<file path="src/rtl/run_countdown.sv">
// -----------------------------------------------------------------------------
// run_countdown
//   HH:MM:SS countdown timer in packed BCD.
//   The preset is mirrored (clamped) while IDLE. A rising edge on go loads the
//   preset and starts counting. A falling edge on go pauses the count. The
//   block alarms when the count reaches zero.
//
// Parameters
//   TICK_DIV  clk cycles per countdown second
//
// Ports
//   clk      system clock, rising edge
//   rst_n    asynchronous active-low reset
//   go       run request level (high = run, low = stop)
//   tmp      preset {hr_10,hr_1,f,min_10,min_1,f,sec_10,sec_1}
//   clr      synchronous clear back to IDLE
//   disp     remaining time, same packing as tmp, separators 4'hf
//   state    IDLE=0, RUN=1, PAUSE=2, DONE=3
//   running  high while state==RUN
//   alarm    high while state==DONE
//   done     one-cycle pulse on entry to DONE
// -----------------------------------------------------------------------------
module run_countdown #(
  parameter int unsigned TICK_DIV = 32'd100000000
) (
  input  logic        clk,
  input  logic        rst_n,
  input  logic        go,
  input  logic [31:0] tmp,
  input  logic        clr,
  output logic [31:0] disp,
  output logic [1:0]  state,
  output logic        running,
  output logic        alarm,
  output logic        done
);

  // A divide-by-1 still needs a one-bit prescaler that is always at its max.
  localparam int unsigned   PW      = (TICK_DIV > 32'd1) ? $clog2(TICK_DIV) : 1;
  localparam logic [PW-1:0] PRE_MAX = PW'(TICK_DIV - 32'd1);

  typedef enum logic [1:0] {
    ST_IDLE  = 2'd0,
    ST_RUN   = 2'd1,
    ST_PAUSE = 2'd2,
    ST_DONE  = 2'd3
  } state_e;

  state_e        state_q, state_d;
  logic [PW-1:0] pre_q, pre_d;
  logic [23:0]   cnt_q, cnt_d;      // {hr_10,hr_1,min_10,min_1,sec_10,sec_1}
  logic          go_q;
  logic          running_q, alarm_q, done_q;

  logic          go_rise_s, go_fall_s, tick_s;
  logic [23:0]   preset_s, dec_s;

  // Clamp preset digits into legal BCD ranges (tens of min/sec <= 5).
  function automatic logic [23:0] clamp_preset(input logic [31:0] p);
    logic [3:0] h10, h1, m10, m1, s10, s1;
    h10 = (p[31:28] > 4'd9) ? 4'd9 : p[31:28];
    h1  = (p[27:24] > 4'd9) ? 4'd9 : p[27:24];
    m10 = (p[19:16] > 4'd5) ? 4'd5 : p[19:16];
    m1  = (p[15:12] > 4'd9) ? 4'd9 : p[15:12];
    s10 = (p[7:4]   > 4'd5) ? 4'd5 : p[7:4];
    s1  = (p[3:0]   > 4'd9) ? 4'd9 : p[3:0];
    return {h10, h1, m10, m1, s10, s1};
  endfunction

  // One-second BCD decrement with borrow ripple; hr_10 never wraps below 0.
  function automatic logic [23:0] bcd_dec(input logic [23:0] v);
    logic [23:0] r;
    logic        borrow;
    logic [3:0]  dig;
    logic [3:0]  top;
    r      = v;
    borrow = 1'b1;
    for (int i = 0; i < 6; i++) begin
      dig = v[i*4 +: 4];
      if (i == 32'sd5) begin
        top = 4'd0;
      end else if ((i == 32'sd1) || (i == 32'sd3)) begin
        top = 4'd5;
      end else begin
        top = 4'd9;
      end
      if (!borrow) begin
        r[i*4 +: 4] = dig;
      end else if (dig == 4'd0) begin
        r[i*4 +: 4] = top;            // borrow keeps rippling upward
      end else begin
        r[i*4 +: 4] = dig - 4'd1;
        borrow      = 1'b0;
      end
    end
    return r;
  endfunction

  assign go_rise_s = go & ~go_q;
  assign go_fall_s = ~go & go_q;
  assign tick_s    = (pre_q == PRE_MAX);
  assign preset_s  = clamp_preset(tmp);
  assign dec_s     = bcd_dec(cnt_q);

  // Next-state, prescaler and counter logic.
  always_comb begin
    state_d = state_q;
    pre_d   = pre_q;
    cnt_d   = cnt_q;
    if (clr) begin
      state_d = ST_IDLE;
      pre_d   = '0;
      cnt_d   = preset_s;
    end else begin
      case (state_q)
        ST_IDLE: begin
          cnt_d = preset_s;
          if (go_rise_s) begin
            state_d = ST_RUN;
            pre_d   = '0;
          end else begin
            state_d = ST_IDLE;
          end
        end
        ST_RUN: begin
          if (cnt_q == 24'h000000) begin
            // A zero load finishes without taking a tick.
            state_d = ST_DONE;
          end else if (tick_s) begin
            pre_d = '0;
            cnt_d = dec_s;
            if (dec_s == 24'h000000) begin
              state_d = ST_DONE;
            end else if (go_fall_s) begin
              state_d = ST_PAUSE;
            end else begin
              state_d = ST_RUN;
            end
          end else begin
            pre_d = pre_q + {{(PW-1){1'b0}}, 1'b1};
            if (go_fall_s) begin
              state_d = ST_PAUSE;
            end else begin
              state_d = ST_RUN;
            end
          end
        end
        ST_PAUSE: begin
          // Prescaler holds so the partial second resumes where it stopped.
          if (go_rise_s) begin
            state_d = ST_RUN;
          end else begin
            state_d = ST_PAUSE;
          end
        end
        ST_DONE: begin
          cnt_d = 24'h000000;
          if (go_fall_s) begin
            state_d = ST_IDLE;
          end else begin
            state_d = ST_DONE;
          end
        end
        default: begin
          state_d = ST_IDLE;
          pre_d   = '0;
          cnt_d   = 24'h000000;
        end
      endcase
    end
  end

  // State, counter and registered status outputs.
  always_ff @(posedge clk or negedge rst_n) begin
    if (!rst_n) begin
      state_q   <= ST_IDLE;
      pre_q     <= '0;
      cnt_q     <= 24'h000000;
      go_q      <= 1'b0;
      running_q <= 1'b0;
      alarm_q   <= 1'b0;
      done_q    <= 1'b0;
    end else begin
      state_q   <= state_d;
      pre_q     <= pre_d;
      cnt_q     <= cnt_d;
      go_q      <= go;
      running_q <= (state_d == ST_RUN);
      alarm_q   <= (state_d == ST_DONE);
      done_q    <= (state_d == ST_DONE) && (state_q != ST_DONE);
    end
  end

  assign disp    = {cnt_q[23:16], 4'hf, cnt_q[15:8], 4'hf, cnt_q[7:0]};
  assign state   = state_q;
  assign running = running_q;
  assign alarm   = alarm_q;
  assign done    = done_q;

endmodule

</file>
<file path="config.mk">
export PLATFORM = ihp-sg13g2
export DESIGN_NAME = run_countdown
export DESIGN_NICKNAME = d
export VERILOG_FILES = /design/src/rtl/run_countdown.sv
export SDC_FILE = /design/constraint.sdc
export NUM_CORES = 1
export LEC_CHECK = 0
export ABC_AREA = 0
export BUFFER_PORTS_ARGS = -buffer_cell sg13g2_buf_4
export CORE_MARGIN = 30
export CORE_UTILIZATION = 45
export CTS_CLUSTER_SIZE = 6
export DETAILED_ROUTE_END_ITERATION = 10
export GPL_TIMING_DRIVEN = 1
export HOLD_SLACK_MARGIN = 0.02
export PLACE_DENSITY_LB_ADDON = 0.25
export SETUP_SLACK_MARGIN = 0.2
export SYNTH_ARGS = -nofsm -noshare
export SYNTH_HDL_FRONTEND = slang
export SYNTH_SLANG_ARGS = --single-unit
export TNS_END_PERCENT = 10
</file>
<file path="constraint.sdc">
create_clock -name clk -period 1.9 [get_ports clk]
set_input_delay 0.095 -clock clk [delete_from_list [all_inputs] [get_ports clk]]
set_output_delay 0.095 -clock clk [all_outputs]
set_load 0.02 [all_outputs]
</file>
== Word-level counts from Yosys, hierarchy flattened ==
Index checks and enable logic that the tools add are counted.

* Reduce and logical (&&, ||, !) cells: 14
* Bitwise logic cells: 4
* $add $sub $neg: 7
* Order comparisons: 6
* Mux-type cells: 44
* Eq/ne operators: 10

{| class="wikitable"
|+ Operators by type and width
! kind !! count
|-
| two-way mux 27 bit || 4
|-
| two-way mux 24 bit || 3
|-
| one-hot mux 24 bit (3 select lines) || 1
|-
| two-way mux 4 bit || 17
|-
| one-hot mux 27 bit (2 select lines) || 1
|-
| zero test 24 bit || 2
|-
| adder 27 x 1 -> 27 bit, second input constant || 1
|-
| == test 27 bit, second input constant || 1
|-
| zero test 4 bit || 6
|-
| subtractor 4 x 1 -> 4 bit, second input constant || 6
|-
| > comparator 4 bit, second input constant || 4
|-
| two-way mux 2 bit || 7
|-
| two-way mux 1 bit || 10
|-
| inequality test 3 bit, second input constant || 3
|-
| > comparator 4 x 3 -> 1 bit, second input constant || 2
|-
| one-hot mux 2 bit (4 select lines) || 1
|-
| == test 2 bit, second input constant || 3
|-
| AND reduction 3 bit || 2
|-
| == test 2 x 1 -> 1 bit, second input constant || 2
|-
| nonzero test 4 bit || 1
|-
| nonzero test 3 bit || 1
|-
| AND 1 bit || 2
|-
| zero test 2 bit || 1
|-
| inequality test 2 bit, second input constant || 1
|-
| other kinds (2) || 3
|}

* Output and inout port bits: 37
* Word-level logic and storage cells: 92
* Input bits: 36
* Register bits after elaboration: 57

== Depth between registers and ports, before layout ==
Gate-level depths: netlist of the first run.

* Word-level depth: 15
* Gate-level depth with buffers: 11
* Gate-level depth less buffers: 6

== Worst setup path after synthesis of the first run ==
Ideal clock, no wire load.

* Kind: register -> register
* Start: reg cnt_q[1]
* End: reg cnt_q[20]
* Buffers on the path: 4
* Period minus slack after synthesis: 1.545 ns
* Arrival: 1.420 ns
* Setup slack: 0.355 ns
* Data required time: 1.775 ns
* Setup time: 0.125 ns
* Cell stages (with the launch flop): 11
* Cell sequence: dfrbpq_1 > buf_4 > nor4_2 > and4_1 > nand4_1 > buf_2 > a21oi_2 > nand2b_1 > buf_8 > buf_8 > o21ai_1

* Word-level cells in the longest chain between the ends: 11
* Elaborated cells between the ends (all ways): 14
* Those cells by class: eq/ne (1); mux (10); reduce/logical (3)

{| class="wikitable"
|+ RTL lines
! what !! line !! RTL
|-
| start, declared || 51 || <nowiki>logic [23:0] cnt_q, cnt_d;</nowiki>
|-
| start signal, assigned || 186 || <nowiki>cnt_q <= cnt_d;</nowiki>
|-
| zero test 4 bit || 89 || <nowiki>end else if (dig == 4'd0) begin</nowiki>
|-
| two-way mux 1 bit || 89 ||
|-
| two-way mux 1 bit (4 in series) || 87 || <nowiki>if (!borrow) begin</nowiki>
|-
| two-way mux 4 bit || 87 ||
|-
| two-way mux 24 bit || 129 || <nowiki>end else if (tick_s) begin</nowiki>
|-
| two-way mux 24 bit || 126 || <nowiki>if (cnt_q == 24'h000000) begin</nowiki>
|-
| one-hot mux 24 bit (3 select lines) || 115 || <nowiki>case (state_q)</nowiki>
|-
| two-way mux 24 bit || 110 || <nowiki>if (clr) begin</nowiki>
|}

Several ways; a longest one is shown, not always the timed one. The select of a mux whose other input is x is not followed.
A chain may end at the register's enable or synchronous reset.

== Worst setup path after layout of the first run ==
* Start: reg cnt_q[0]
* End: reg cnt_q[2]

* Word-level cells in the longest chain between the ends: 6
* Elaborated cells between the ends (all ways): 10
* Those cells by class: add/sub (1); eq/ne (1); mux (5); reduce/logical (3)

{| class="wikitable"
|+ RTL lines
! what !! line
|-
| subtractor 4 x 1 -> 4 bit or zero test 4 bit (tied branches) || 92, 89
|-
| two-way mux 4 bit || 89
|-
| two-way mux 24 bit || 129
|-
| two-way mux 24 bit || 126
|-
| one-hot mux 24 bit (3 select lines) || 115
|-
| two-way mux 24 bit || 110
|}

Several ways; a longest one is shown, not always the timed one. The select of a mux whose other input is x is not followed.

==> results of run 1 <==
==> cell usage in the layout, fill, tap and decap left out, drive strengths merged, types with 15 or more instances in the layout <==
cell         count
nand3           17
xnor2           18
o21ai           50
nor2            61
a22oi           17
nand2           22
inv             21
nand4           17
dlygate4sd3     15
nor3            26
a21oi           17
nor4            21
buf            118
dfrbpq          57
==> tightest hold or removal path: stages <==
cell,delay [ps]
buf_4,70
nand2_1,40
o21ai_1,50
a21o_1,80
==> sequential cells by signal (all words and copies together) (netlist names) <==
| signal | flops |
|---|---|
| cnt_q | 24 |
| state | 2 |
| pre_q | 27 |
| done | 1 |
| running | 1 |
| alarm | 1 |
| go_q | 1 |
==> power groups by stage <==
stage	clock network [mW]	logic (mW)	registers, mW
6_report	1.03	0.315	1.71
3_5_place_dp	0	0.293	1.72
3_3_place_gp	0	0.289	1.72
2_1_floorplan	0	0.138	1.73
4_1_cts	1.05	0.313	1.71
5_1_grt	1.10	0.343	1.71
==> per-layer routing <==
layer   routed length, microns  track usage [%]  vias up  part of all wire, %
Metal1                       -                -     1841                    -
Metal2                    8397            17.05     1713                   52
Metal3                    7112            10.17      130                   44
Metal4                     636           0.1198        4                  3.9
Metal5                       8                0        -                0.050
==> stage by stage <==
stage | total power, mW | cells | utilization, % | area (sq um)
floorplan | 1.867 | 459 | - | 6635
global placement | 2.012 | 519 | 52.47 | 7408
detailed placement | 2.016 | 519 | 52.47 | 7408
CTS | 3.068 | 557 | 57.14 | 8067
global route | 3.155 | 558 | 57.51 | 8119
finish | 3.054 | 558 | 57.51 | 8119
==> repair_timing <==
action,CTS,global route
hold buffers,14,1
endpoints found under the hold margin,20,1
endpoints found under the setup margin,0,38
resized for setup,0,7
setup buffers,0,0
==> cells by family after synthesis <==
group / share of synthesized area, %
XOR/XNOR: 5.732
other: 0.1102
AO/OA/AOI/OAI: 13.69
flip-flops: 42.41
buffers and inverters: 6.779
AND/OR/NAND/NOR: 30.73
multiplexers: 0.5512
==> how the worst max path moves through the flow <==
| stage | start | endpoint | slack, ps | cells past startpoint |
|---|---|---|---|---|
| after floorplan | cnt_q[1] | cnt_q[20] | 350 | 10 |
| final | cnt_q[0] | cnt_q[2] | 280 | 8 |
| after detailed placement | pre_q[18] | cnt_q[0] | 250 | 7 |
| after CTS | cnt_q[8] | cnt_q[2] | 230 | 8 |
| after global placement | cnt_q[8] | cnt_q[3] | 270 | 8 |
| after global routing | pre_q[14] | alarm | 190 | 6 |
==> final cells by class <==
cell class	instances	area (sq um)	area share, %
clock buffer	17	391.9	4.827
clock inverter	7	38.10	0.4693
inverter	14	76.20	0.9385
multi-input combinational	339	3371	41.52
sequential	57	2792	34.39
tie	8	58.06	0.7151
timing repair buffer	116	1392	17.14
==> out/metrics.cfg, run 1 <==
[global_routing]
grt_pass1_wl_microns=25260
grt_max_degree=17
grt_usage_pct=6.643
gr-total-overflow=0
grt_pass1_vias=3764
antenna_found_initial=0

[critical_path]
reg2regPathDepth=8
crit_type=flip-flop to flip-flop
rr_endpoint=cnt_q[2]
timing.rr.start=cnt_q[0]
cp-start-kind=flip-flop
cp.required_ps=2100
cpLargestDelayFamily=simple AND/OR/NAND/NOR gates
cp.arrival_ps=1820
path_buf_inv=2
end_kind=flip-flop
regToRegSetupSlack_ps=280
crit_path_frequent_cell=o21ai_1
cp_cell_sequence=nor4_2, and4_2, nand4_1, a21oi_2, buf_2, buf_1, o21ai_1, o21ai_1
crit_path_max_fanout=8
max_stage_delay_ps=260
crit_slowest_cell=and4_2

[timing]
hold_violations=0
min_period_ps=1617
timing.hold.ws_ps=33.00
finalSetupViolCount=0
setup_tns_ps=0
max-slew-margin-rel_pct=86.09
skew_ps=5.585
drv_slew=0
clock.fmax_ghz=0.6185
max_slew.worst_pin.slew_ps=348.9
fin_crit_sh_pct=85.09
rsz0062_at_grt=yes
worst_slack_ps=283.3
drv_fanout=1

[logic_synthesis]
synth-seq-area-share_pct=42.41
ys.flop_type=dfrbpq_1
synth.avg_cell_area_sq_um=14.57
synth_top_cell_by_area=dfrbpq_1
yosys.area.top_type_share_pct=42.41
ys_warn_count=1
synth.area.top_cells=dfrbpq_1 42%, o21ai_1 6.9%, nor2_1 6.7%, xnor2_1 4.0%, nor3_1 3.6%
synthesis.area_sq_mm=0.006584
synth_top_cells_by_count=61 x nor2_1, 57 x dfrbpq_1, 50 x o21ai_1
synth-seq-cells=57
yosys.cell_count.top_type=nor2_1
syn-instance-count=452
synth_cell_types=32

[pwr]
power.leakage_nw=421.1
combPwrFrac_pct=10.3
p_clk_share_pct=33.7
p_int_mw=2.454
switching_share_pct=19.66
p_per_area_mw_per_mm2=376.2
p_sw_uw=600.4
p_seq_share_pct=56.0
peakVddDrop_mv=7.382

[floorplan]
ios=73
die_w_microns=181.0
dieArea_sq_mm=0.03275
row_count=31
floorplan.initialDensity_pct=46.64
core-area_sq_mm=0.01412
die_height_microns=181.0
tap_cells=0

[clocking]
cts_tree=done
cts_made_buffers=17
cts.clk_slew.worst_paths_ps=30
clock_sinks=57
cts_root_buffer=buf_4
clk_latency_ps=340
htreeDepth=4
clk_path_buf_depth=2

[hold_path]
hold_start=tmp[31]
holdPathStages=4
hold_class=input pin to flip-flop
holdPathEnd=cnt_q[23]

[place]
hpwl_microns=12510
gp_congestion=0.5187
place_ws_ps=252.3
port-buffer-count=56

[layout]
diodes=0
drive_above_1_share_pct=15.05
nets=589
syn2layout_area_growth_pct=23.31
fill_cells=785

[detailed_routing]
wl_microns=16160
drc=0
wl_per_cell_microns=28.95
via_count=3688
drtIter0Drc=269
drt_pass1_iterations=4
ant_nets=0
via_per_inst=6.609

[outcome]
status=finished with violations
violations=fanout limit

[flow_run]
max-cap-violations=0

Note: power is estimated with default switching activity, not from simulation.
==> run 2: changes to the inputs <==
--- a/config.mk
+++ b/config.mk
@@ -6,7 +6,7 @@
 export NUM_CORES = 1
 export LEC_CHECK = 0
 export ABC_AREA = 0
-export BUFFER_PORTS_ARGS = -buffer_cell sg13g2_buf_4
+export BUFFER_PORTS_ARGS = -buffer_cell sg13g2_buf_2
 export CORE_MARGIN = 30
 export CORE_UTILIZATION = 45
 export CTS_CLUSTER_SIZE = 6
@@ -14,6 +14,7 @@
 export GPL_TIMING_DRIVEN = 1
 export HOLD_SLACK_MARGIN = 0.02
 export PLACE_DENSITY_LB_ADDON = 0.25
+export RECOVER_POWER = 100
 export SETUP_SLACK_MARGIN = 0.2
 export SYNTH_ARGS = -nofsm -noshare
 export SYNTH_HDL_FRONTEND = slang
==> out/metrics.cfg, run 2 (synthesis gave the netlist of run 1 again) <==
[layout]
syn2layout_area_growth_pct=17.44
diodes=0
stdcell_area_sq_mm=0.007733
top_register=pre_q
nets=588
drive_above_1_share_pct=8.618
mostFrequentLayoutCells=74 x buf_1, 61 x nor2_1, 57 x dfrbpq_1
largest_register_ffs=27
final_common_cell=buf_1

[pwr]
p_seq_share_pct=56.9
p_sw_uw=584.9
p_int_mw=2.412
power.leakage_nw=430.0
p_clk_share_pct=34.0
switching_share_pct=19.51
combPwrFrac_pct=9.1
peakVddDrop_mv=4.253
p_per_area_mw_per_mm2=387.6

[timing]
max_slew.worst_pin.slew_ps=315.9
finalSetupViolCount=0
rsz0062_at_grt=no
min_period_ps=1640
clock.fmax_ghz=0.6097
timing.hold.ws_ps=45.17
max-slew-margin-rel_pct=87.40
setup_tns_ps=0
skew_ps=4.429
hold_violations=0
drv_fanout=1
drv_slew=0
fin_crit_sh_pct=86.32

[hold_path]
holdPathStages=4
hold_class=input pin to flip-flop
hold_start=tmp[6]
holdPathEnd=cnt_q[5]

[global_routing]
metal2_usage_pct=16.55
grt_pass1_vias=3635
antenna_found_initial=0
use_metal3_pct=9.908
grt_max_degree=17
grt-busiest-layer=Metal2
gr-usage-metal4_pct=0
grt_usage_pct=6.432
grt_pass1_wl_microns=24510
gr-total-overflow=0

[outcome]
status=finished with violations
violations=fanout limit

[critical_path]
regToRegSetupSlack_ps=260
crit_path_max_fanout=8
end_kind=flip-flop
crit_slowest_cell=and4_1
cp.required_ps=2100
rr_endpoint=cnt_q[12]
crit_type=flip-flop to flip-flop
timing.rr.start=cnt_q[0]
cp-start-kind=flip-flop
reg2regPathDepth=7
max_stage_delay_ps=260
cp_cell_sequence=nor4_2, and4_1, nand4_1, a21oi_2, nand2b_1, buf_1, o21ai_1
cp.arrival_ps=1840

[place]
gp_congestion=0.5194
hpwl_microns=12190
dpl_cell_area_sq_mm=0.007109
port-buffer-count=56

[detailed_routing]
wl_per_cell_microns=28.26
drtIter0Drc=273
via_count=3652
wl_microns=15740
ant_nets=0
drt_pass1_iterations=4
via_per_inst=6.557
drc=0

[clocking]
clk_latency_ps=330
cts.clk_slew.worst_paths_ps=30
cts_tree=done
cts_made_buffers=17
cts_root_buffer=buf_4
htreeDepth=4
clock_sinks=57
clk_path_buf_depth=2

[floorplan]
row_count=31
dieArea_sq_mm=0.03275
tap_cells=0
die_height_microns=181.0
floorplan.initialDensity_pct=46.64
ios=73
core-area_sq_mm=0.01412
die_w_microns=181.0

[flow_run]
max-cap-violations=0

run 2: cell count changes in the layout (fill, tap and decap cells not counted), sizes merged:
| cell | change |
|---|---|
| dlygate4sd3 | -1 |
run 2: per-layer routing:
metal   wire length [microns]  up-vias
Metal4                    518        0
Metal2                   8191     1716
Metal5                      0        -
Metal1                      -     1840
Metal3                   7030       96
run 2: worst max-delay path, delay by kind of cell, from the launching register on:
family | cells | cell delay (ps)
AO/OA/AOI/OAI | 2 | 250
buffers and inverters | 1 | 210
flip-flops | 1 | 240
AND/OR/NAND/NOR | 4 | 810
run 2: cell type report:
type | count | area, sq um
Tie cell | 8 | 58.06
Multi-Input combinational cell | 339 | 3360
Clock buffer | 17 | 391.9
Inverter | 14 | 76.20
Clock inverter | 7 | 38.10
Sequential cell | 57 | 2792
Fill cell | 825 | 6385
Timing Repair Buffer | 115 | 1016
run 2: repair_timing:
item,4_1_cts,5_1_grt
gates resized for setup,0,4
setup buffers,0,0
setup endpoints to repair,0,20
endpoints found under the hold margin,16,0
hold buffers,14,0
run 2: power by group through the flow:
stage | logic, mW | clock network (mW) | registers, mW
3_3_place_gp | 0.261 | 0 | 1.72
5_1_grt | 0.300 | 1.08 | 1.71
2_1_floorplan | 0.138 | 0 | 1.73
4_1_cts | 0.282 | 1.03 | 1.70
3_5_place_dp | 0.263 | 0 | 1.72
6_report | 0.274 | 1.02 | 1.71
run 2: worst max-delay path by stage:
stage | startpoint | end | slack, ps | depth (start not counted)
CTS | cnt_q[8] | cnt_q[20] | 250 | 8
floorplan | cnt_q[1] | cnt_q[20] | 350 | 10
global placement | cnt_q[8] | cnt_q[20] | 290 | 8
finish | cnt_q[0] | cnt_q[12] | 260 | 7
detailed placement | cnt_q[8] | cnt_q[20] | 290 | 8
global route | cnt_q[4] | cnt_q[21] | 120 | 7
run 2: through the flow:
stage                     util (%)  worst slack [ps]  instances  power, mW
after floorplan                  -             354.9        459      1.867
after global placement       50.35             292.8        519      1.979
after detailed placement     50.35             286.0        519      1.983
after CTS                    55.02             247.5        557      3.012
after global routing         54.77             123.2        557      3.089
final                        54.77             259.9        557      2.997
